===== config.mk =====
export PLATFORM = ihp-sg13g2
export DESIGN_NAME = fetch_redirect_unit
export DESIGN_NICKNAME = d
export VERILOG_FILES = /design/src/rtl/fetch_redirect_unit.sv
export SDC_FILE = /design/constraint.sdc
export NUM_CORES = 1
export LEC_CHECK = 0
export BUFFER_PORTS_ARGS = -buffer_cell sg13g2_buf_2
export CAP_MARGIN = 0
export CELL_PAD_IN_SITES_DETAIL_PLACEMENT = 1
export CELL_PAD_IN_SITES_GLOBAL_PLACEMENT = 1
export CORE_UTILIZATION = 38
export CTS_CLUSTER_DIAMETER = 80
export CTS_CLUSTER_SIZE = 8
export DETAILED_ROUTE_END_ITERATION = 16
export GPL_TIMING_DRIVEN = 1
export HOLD_SLACK_MARGIN = 0.12
export MAX_ROUTING_LAYER = Metal4
export PLACE_DENSITY_LB_ADDON = 0.1
export SYNTH_ARGS = -nofsm -noshare
export SYNTH_HDL_FRONTEND = slang
export SYNTH_SLANG_ARGS = --single-unit

===== constraint.sdc =====
create_clock -name clk -period 1.3 [get_ports clk]
set_input_delay 0.065 -clock clk [delete_from_list [all_inputs] [get_ports clk]]
set_output_delay 0.065 -clock clk [all_outputs]
set_load 0.02 [all_outputs]

===== src/rtl/fetch_redirect_unit.sv =====
// IF-stage PC register and IF/ID pipeline register; redirects fetch on an ID-stage
// taken branch, squashes the wrong-path instruction, honours stalls, counts flushes.
module fetch_redirect_unit #(
    parameter logic [31:0] RESET_PC  = 32'h0000_0000,
    parameter logic [31:0] NOP_INSTR = 32'h0000_0000,
    parameter int          CNT_W     = 16
) (
    input  logic             clk,
    input  logic             reset,
    input  logic             stall,
    input  logic             branch_flag,
    input  logic [31:0]      branch_target,
    input  logic [31:0]      instr_in,
    output logic [31:0]      pc,
    output logic [31:0]      ifid_instr,
    output logic [31:0]      ifid_pc_plus4,
    output logic             ifid_valid,
    output logic             flush_pulse,
    output logic             misalign_err,
    output logic [CNT_W-1:0] flush_count,
    output logic [1:0]       dbgState
);

    // Encoding is visible on dbgState: BOOT=0, RUN=1, FLUSH=2.
    typedef enum logic [1:0] {
        BOOT  = 2'd0,
        RUN   = 2'd1,
        FLUSH = 2'd2
    } state_t;

    state_t      state;
    logic [31:0] pcPlus4;
    logic        doAdvance;
    logic        doRedirect;
    logic        targetMisaligned;

    assign pcPlus4          = pc + 32'd4;
    assign targetMisaligned = (branch_target[1:0] != 2'b00);

    // A branch only exists when ID holds a real instruction; stall outranks it.
    always_comb begin
        doAdvance  = 1'b0;
        doRedirect = 1'b0;
        case (state)
            BOOT:    doAdvance = 1'b1;
            RUN: begin
                if (!stall) begin
                    if (branch_flag && ifid_valid) doRedirect = 1'b1;
                    else                           doAdvance  = 1'b1;
                end
            end
            FLUSH:   doAdvance = !stall;
            default: doAdvance = 1'b0;
        endcase
    end

    always_ff @(posedge clk) begin
        if (reset) begin
            state         <= BOOT;
            pc            <= RESET_PC;
            ifid_instr    <= NOP_INSTR;
            ifid_pc_plus4 <= 32'd0;
            ifid_valid    <= 1'b0;
            flush_pulse   <= 1'b0;
            misalign_err  <= 1'b0;
            flush_count   <= '0;
        end else begin
            flush_pulse <= 1'b0;
            if (doRedirect) begin
                pc            <= {branch_target[31:2], 2'b00};
                ifid_instr    <= NOP_INSTR;
                ifid_pc_plus4 <= 32'd0;
                ifid_valid    <= 1'b0;
                flush_pulse   <= 1'b1;
                if (flush_count != '1) flush_count <= flush_count + CNT_W'(1);
                if (targetMisaligned) misalign_err <= 1'b1;
                state         <= FLUSH;
            end else if (doAdvance) begin
                pc            <= pcPlus4;
                ifid_instr    <= instr_in;
                ifid_pc_plus4 <= pcPlus4;
                ifid_valid    <= 1'b1;
                state         <= RUN;
            end else if (state != RUN && state != FLUSH && state != BOOT) begin
                state <= BOOT;
            end
        end
    end

    assign dbgState = state;

endmodule


==> results of run 1 <==
==> worst paths after layout <==
check / startpoint / endpoint / slack [ns] / cells past startpoint
max reg2reg: pc[17] / pc[27] / -0.03 / 7
min: branch_flag / misalign_err / 0.18 / 5
min reg2reg: ifid_instr[23] / ifid_instr[23] / 0.28 / 2
max: pc[17] / pc[27] / -0.03 / 7
==> tightest hold or removal path, stage by stage <==
cell and delay, ns:
buf_2 0.07, and4_2 0.16, buf_4 0.11, o21ai_1 0.04, a21oi_1 0.06
==> sequential cells by signal, indices dropped and copies added, names as in the netlist <==
signal         count
ifid_instr        32
ifid_pc_plus4     30
pc                30
flush_count       16
dbgState           2
flush_pulse        1
ifid_valid         1
misalign_err       1
==> layout by cell type, fill, tap and decap left out, types with 19 or more instances in the layout <==
cell type	Yosys	routed
a22oi_1	28	28
o21ai_1	44	44
a21oi_1	88	85
nand2_1	94	92
buf_2	11	206
dlygate4sd3_1	0	66
nand3_1	26	26
dfrbpq_1	113	105
nor2_1	40	39
mux2_1	24	24
nand4_1	19	19
buf_1	37	98
buf_8	10	49
inv_1	10	25
tiehi	1	113
==> layer usage <==
| metal | wire [um] | track usage, % | vias up |
|---|---|---|---|
| Metal5 | 0 | - | - |
| Metal4 | 359 | 0 | 0 |
| Metal3 | 13500 | 15.1 | 69 |
| Metal2 | 18600 | 25.8 | 3042 |
| Metal1 | - | - | 3383 |
==> power groups by stage <==
stage          clock network [mW]  registers, mW  logic, mW
3_5_place_dp                    0           5.01      0.809
6_report                     5.16           4.98      0.966
4_1_cts                      5.22           4.98      0.939
3_3_place_gp                    0           5.00      0.790
5_1_grt                      5.43           4.99       1.05
2_1_floorplan                   0           5.09      0.349
==> layout make-up <==
type	count	area (um2)	area share, %
Multi-Input combinational cell	492	4970	28.8
Tie cell	117	849	4.92
Clock buffer	49	1500	8.71
Sequential cell	113	5550	32.2
Clock inverter	15	81.6	0.473
Timing Repair Buffer	401	4250	24.6
Inverter	10	54.4	0.315
==> cells by family (layout without fill, tap and decap cells) <==
family	Yosys count	in the layout	synth area share, %
AND/OR/NAND/NOR	276	276	21.9
buffers and inverters	81	475	7.77
multiplexers	24	24	3.85
AO/OA/AOI/OAI	167	167	14.1
XOR/XNOR	25	25	3.21
flip-flops	113	113	49.0
other	2	117	0.128
==> what timing repair did <==
action / in CTS / in global routing
setup buffers: 8 / 21
setup endpoints to repair: 21 / 84
pin swaps: 4 / 40
hold buffers: 66 / 0
gates resized for setup: 7 / 32
endpoints found under the hold margin: 70 / 0
==> out/qor.yml, run 1 <==
grt:
  grt_max_degree: 17
  antenna_found_initial: 0
  overflow: 0
  grt.total_usage_pct: 13.8
  grt_pass1_vias: 6960
  grt_pass1_wl_um: 49200
synth:
  ys_types: 37
  synthFlopType: "dfrbpq_1"
  yosys.area.top_type: "dfrbpq_1"
  yosysMostFrequentCell: "dfrbpq_1"
  yosysWarnings: 1
  synth-seq-area-share_pct: 49.0
  syn-cell-area_um2: 11300
  ys_top_cells_by_count: "dfrbpq_1, nand2_1, a21oi_1"
  synth_top_area_share_pct: 49.0
  ys_ff_latch: 113
  avgSynthCellArea_um2: 16.4
  syn_inst: 688
  synth_area_leaders: "dfrbpq_1, a21oi_1, nand2_1, mux2_1, o21ai_1"
clocking:
  cts_sinks: 113
  cts_max_level: 5
  cts_tree: "built"
  cts_root_buffer: "buf_8"
  insertion_delay_ns: 0.38
  numCtsBuffers: 49
  path_clk_slew_ns: 0.02
  clk_path_buf_depth: 3
place:
  dp_slack_ns: -0.0472
  dp.cells: 1038
  hpwl_um: 24300
  portBuffers: 180
  gp_congestion: 0.660
  dpl_cell_area_um2: 14200
sta:
  drv_slew: 0
  hold_violations: 0
  worst_pin_slew_ns: 0.277
  slew_headroom_pct: 88.9
  max_freq_ghz: 0.749
  holdWs_ns: 0.182
  rsz0062_at_grt: "yes"
  finClkSkew_ns: 0.0162
  layout_min_cycle_time_ns: 1.33
  drv_fanout: 1
  setup_viol: 10
  finalSetupTns_ns: -0.209
  fin_ws_ns: -0.0345
  fin_crit_sh_pct: 103
pwr:
  p_switching_mw: 2.07
  swShare_pct: 18.6
  leakage_nw: 765
  p_total_mw: 11.1
  p_int_mw: 9.03
  ir_worst_vdd_mv: 10.8
  seq_power_share_pct: 44.8
  clkPwrFrac_pct: 46.5
  p_comb_share_pct: 8.7
  p_per_area_nw_per_um2: 643
routing:
  drc_errors: 0
  ant_nets: 0
  detail_route.wl_per_cell_um: 27.1
  drt_iter0_drc: 319
  wirelength_um: 32400
  vias_per_cell: 5.43
  vias: 6494
  drt-pass1-iter-count: 4
finish:
  layout-drive-gt1-share_pct: 26.9
  final_cells: 1197
  design_area_um2: 17300
  nFillCells: 1961
  syn2layout_area_growth_pct: 52.8
  diodes: 0
  nets: 1252
  final_util_pct: 59.1
status:
  status: "finished with violations"
  failed_checks: "fanout limit, setup timing"
worst_setup_path:
  worst_setup_path_end_kind: "flip-flop"
  cp_common_cell: "buf_1"
  crit_path_top_delay_cell: "and4_1"
  crit_arrival_ns: 1.57
  crit_path_max_incr_delay_ns: 0.25
  crit_path_max_fanout: 6
  startpoint_type: "flip-flop"
  cpLargestDelayFamily: "simple AND/OR/NAND/NOR gates"
  path_cells: "buf_1 -> and4_1 -> buf_1 -> nand3_1 -> nor3_2 -> mux2_1 -> a21oi_1"
  worstSetupPathType: "reg -> reg"
  cp_num_buf_inv: 2
  required_ns: 1.53
die:
  tap_cells: 0
  die_y_um: 207
  rows: 45
  core-area_um2: 29200
  fp.dieW_um: 207
  die_area_um2: 43000
  num_io_pins: 185
  initial_core_util_pct: 38.7
flow_run:
  max_cap_viol_count: 0
worst_hold_path:
  min_path_type: "in -> reg"
(Power assumes the default switching activity.)
==> inputs of run 2 (changes only) <==
--- a/config.mk
+++ b/config.mk
@@ -17,6 +17,7 @@
 export HOLD_SLACK_MARGIN = 0.12
 export MAX_ROUTING_LAYER = Metal4
 export PLACE_DENSITY_LB_ADDON = 0.1
+export SKIP_LAST_GASP = 1
 export SYNTH_ARGS = -nofsm -noshare
 export SYNTH_HDL_FRONTEND = slang
 export SYNTH_SLANG_ARGS = --single-unit
==> out/qor.yml, run 2 (synthesis results as in run 1) <==
status:
  status: "finished with violations"  # unchanged
  failed_checks: "fanout limit, setup timing"  # unchanged
clocking:
  cts_root_buffer: "buf_8"  # unchanged
  clk_path_buf_depth: 3  # unchanged
  path_clk_slew_ns: 0.02  # about the same
  cts_sinks: 113  # unchanged
  numCtsBuffers: 49  # unchanged
  cts_tree: "built"  # unchanged
  insertion_delay_ns: 0.38  # about the same
  cts_max_level: 5  # unchanged
die:
  fp.dieW_um: 207  # unchanged
  initial_core_util_pct: 38.7  # unchanged
  core-area_um2: 29200  # unchanged
  tap_cells: 0  # unchanged
  die_y_um: 207  # unchanged
  rows: 45  # unchanged
  die_area_um2: 43000  # unchanged
  num_io_pins: 185  # unchanged
pwr:
  ir_worst_vdd_mv: 10.8  # about the same
  leakage_nw: 760  # was 765 nW
  p_comb_share_pct: 8.7  # about the same
  p_switching_mw: 2.07  # about the same
  p_per_area_nw_per_um2: 640  # was 643 nW/um2
  p_int_mw: 9.03  # about the same
  clkPwrFrac_pct: 46.5  # about the same
  swShare_pct: 18.6  # about the same
  seq_power_share_pct: 44.8  # about the same
place:
  dp_slack_ns: -0.0472  # unchanged
  gp_congestion: 0.660  # unchanged
  portBuffers: 180  # unchanged
  hpwl_um: 24300  # unchanged
  dp.cells: 1038  # unchanged
sta:
  worst_pin_slew_ns: 0.276  # was 0.277 ns
  max_freq_ghz: 0.733  # was 0.749 GHz
  fin_ws_ns: -0.0638  # was -0.0345 ns
  layout_min_cycle_time_ns: 1.36  # was 1.33 ns
  slew_headroom_pct: 89.0  # was 88.9%
  rsz0062_at_grt: "yes"  # unchanged
  setup_viol: 12  # was 10
  holdWs_ns: 0.186  # was 0.182 ns
  hold_violations: 0  # unchanged
  drv_slew: 0  # unchanged
  fin_crit_sh_pct: 105  # was 103%
  finClkSkew_ns: 0.0168  # was 0.0162 ns
  finalSetupTns_ns: -0.267  # was -0.209 ns
  drv_fanout: 1  # unchanged
routing:
  vias: 6563  # was 6,494
  drt_iter0_drc: 350  # was 319
  wl_metal3_um: 13500  # about the same
  drt-pass1-iter-count: 4  # unchanged
  ant_nets: 0  # unchanged
  drc_errors: 0  # unchanged
  wl_metal2_um: 18500  # was 18,600 um
  dr_wl_metal4_um: 644  # was 359 um
  vias_per_cell: 5.45  # was 5.43
  detail_route.wl_per_cell_um: 27.1  # about the same
  wirelength_um: 32600  # was 32,400 um
grt:
  grt_max_degree: 17  # unchanged
  grt_pass1_vias: 6962  # was 6,960
  grt.total_usage_pct: 13.8  # about the same
  antenna_found_initial: 0  # unchanged
  grt_pass1_wl_um: 49200  # about the same
  overflow: 0  # unchanged
worst_hold_path:
  min_from: "branch_flag"  # unchanged
  hold_path_end: "misalign_err"  # unchanged
  worstHoldPathCells: 5  # unchanged
  min_path_type: "in -> reg"  # unchanged
finish:
  largestRegisters: "ifid_instr x32, ifid_pc_plus4 x30, pc x30"  # unchanged
  regArea_um2: 5550  # unchanged
  nFillCells: 1953  # was 1,961
  final_util_pct: 59.3  # was 59.1%
  diodes: 0  # unchanged
  syn2layout_area_growth_pct: 53.4  # was 52.8%
  nets: 1259  # was 1,252
  layout_common_cells: "buf_2, tiehi, dfrbpq_1"  # unchanged
  final_common_cell: "buf_2"  # unchanged
  largest_reg_flops: 32  # unchanged
  final_cells: 1204  # was 1,197
  top_register: "ifid_instr"  # unchanged
  multi_input_area_um2: 5000  # was 4970 um2
  layout-drive-gt1-share_pct: 27.7  # was 26.9%
worst_setup_path:
  crit_path_max_fanout: 3  # was 6
  required_ns: 1.54  # was 1.53 ns
  crit_path_max_incr_delay_ns: 0.21  # was 0.25 ns
  worstRegToRegCells: 7  # unchanged
  timing.rr.start: "pc[13]"  # was pc[17]
  r2r_slack_ns: -0.06  # was -0.03 ns
  startpoint_type: "flip-flop"  # unchanged
  crit_path_top_delay_cell: "dfrbpq_1"  # was and4_1
  path_cells: "nand4_1 -> buf_1 -> nor4_2 -> buf_2 -> nand3_1 -> xnor2_1 -> a21oi_1"  # was buf_1 -> and4_1 -> buf_1 -> nand3_1 -> nor3_2 -> mux2_1 -> a21oi_1
  r2r_end: "ifid_pc_plus4[24]"  # was pc[27]
  worst_setup_path_end_kind: "flip-flop"  # unchanged
  cpLargestDelayFamily: "simple AND/OR/NAND/NOR gates"  # unchanged
  worstSetupPathType: "reg -> reg"  # unchanged
  crit_arrival_ns: 1.60  # was 1.57 ns
  cp_num_buf_inv: 2  # unchanged
flow_run:
  max_cap_viol_count: 0  # unchanged
## run 2: metrics by stage
stage	cell area, um2	power [mW]
final	17300	11.1
after global routing	17300	11.5
after CTS	16900	11.1
after detailed placement	14200	5.82
after global placement	14200	5.79
after floorplan	12200	5.44
## run 2: worst max-delay path by stage
stage	start	to	cells after the start
after floorplan	pc[2]	pc[26]	8
after global placement	pc[12]	pc[22]	6
after detailed placement	pc[12]	pc[17]	7
after CTS	pc[9]	pc[17]	8
after global routing	pc[9]	pc[17]	8
final	pc[13]	ifid_pc_plus4[24]	7
## run 2: what timing repair did
action	in CTS	in global routing
hold endpoints to repair	70	0
hold buffers	66	0
pin swaps	4	41
gates resized for setup	5	43
endpoints found under the setup margin	21	85
setup buffers	8	28
## run 2: per-layer routing
metal | vias up | share of wire [%] | global-route usage [%]
Metal1 | 3400 | - | -
Metal3 | 106 | 41 | 15.2
Metal5 | - | 0 | -
Metal4 | 0 | 2.0 | 0
Metal2 | 3057 | 57 | 25.8
## run 2: worst register-to-register path, stage by stage, from the launching register on
cell and delay (ns):
dfrbpq_1 0.21, nand4_1 0.21, buf_1 0.13, nor4_2 0.18, buf_2 0.14, nand3_1 0.12, xnor2_1 0.16, a21oi_1 0.10
## run 2: power by group through the flow
stage / clock network [mW] / registers (mW) / logic [mW]
2_1_floorplan: 0 / 5.09 / 0.349
3_3_place_gp: 0 / 5.00 / 0.790
3_5_place_dp: 0 / 5.01 / 0.809
4_1_cts: 5.22 / 4.98 / 0.939
5_1_grt: 5.43 / 4.99 / 1.06
6_report: 5.16 / 4.98 / 0.966
## run 2: cell type report
cell class	count	area share (%)
tie	117	4.90
multi-input combinational	492	28.8
inverter	10	0.314
sequential	113	32.0
clock buffer	49	8.68
timing repair buffer	408	24.8
clock inverter	15	0.471
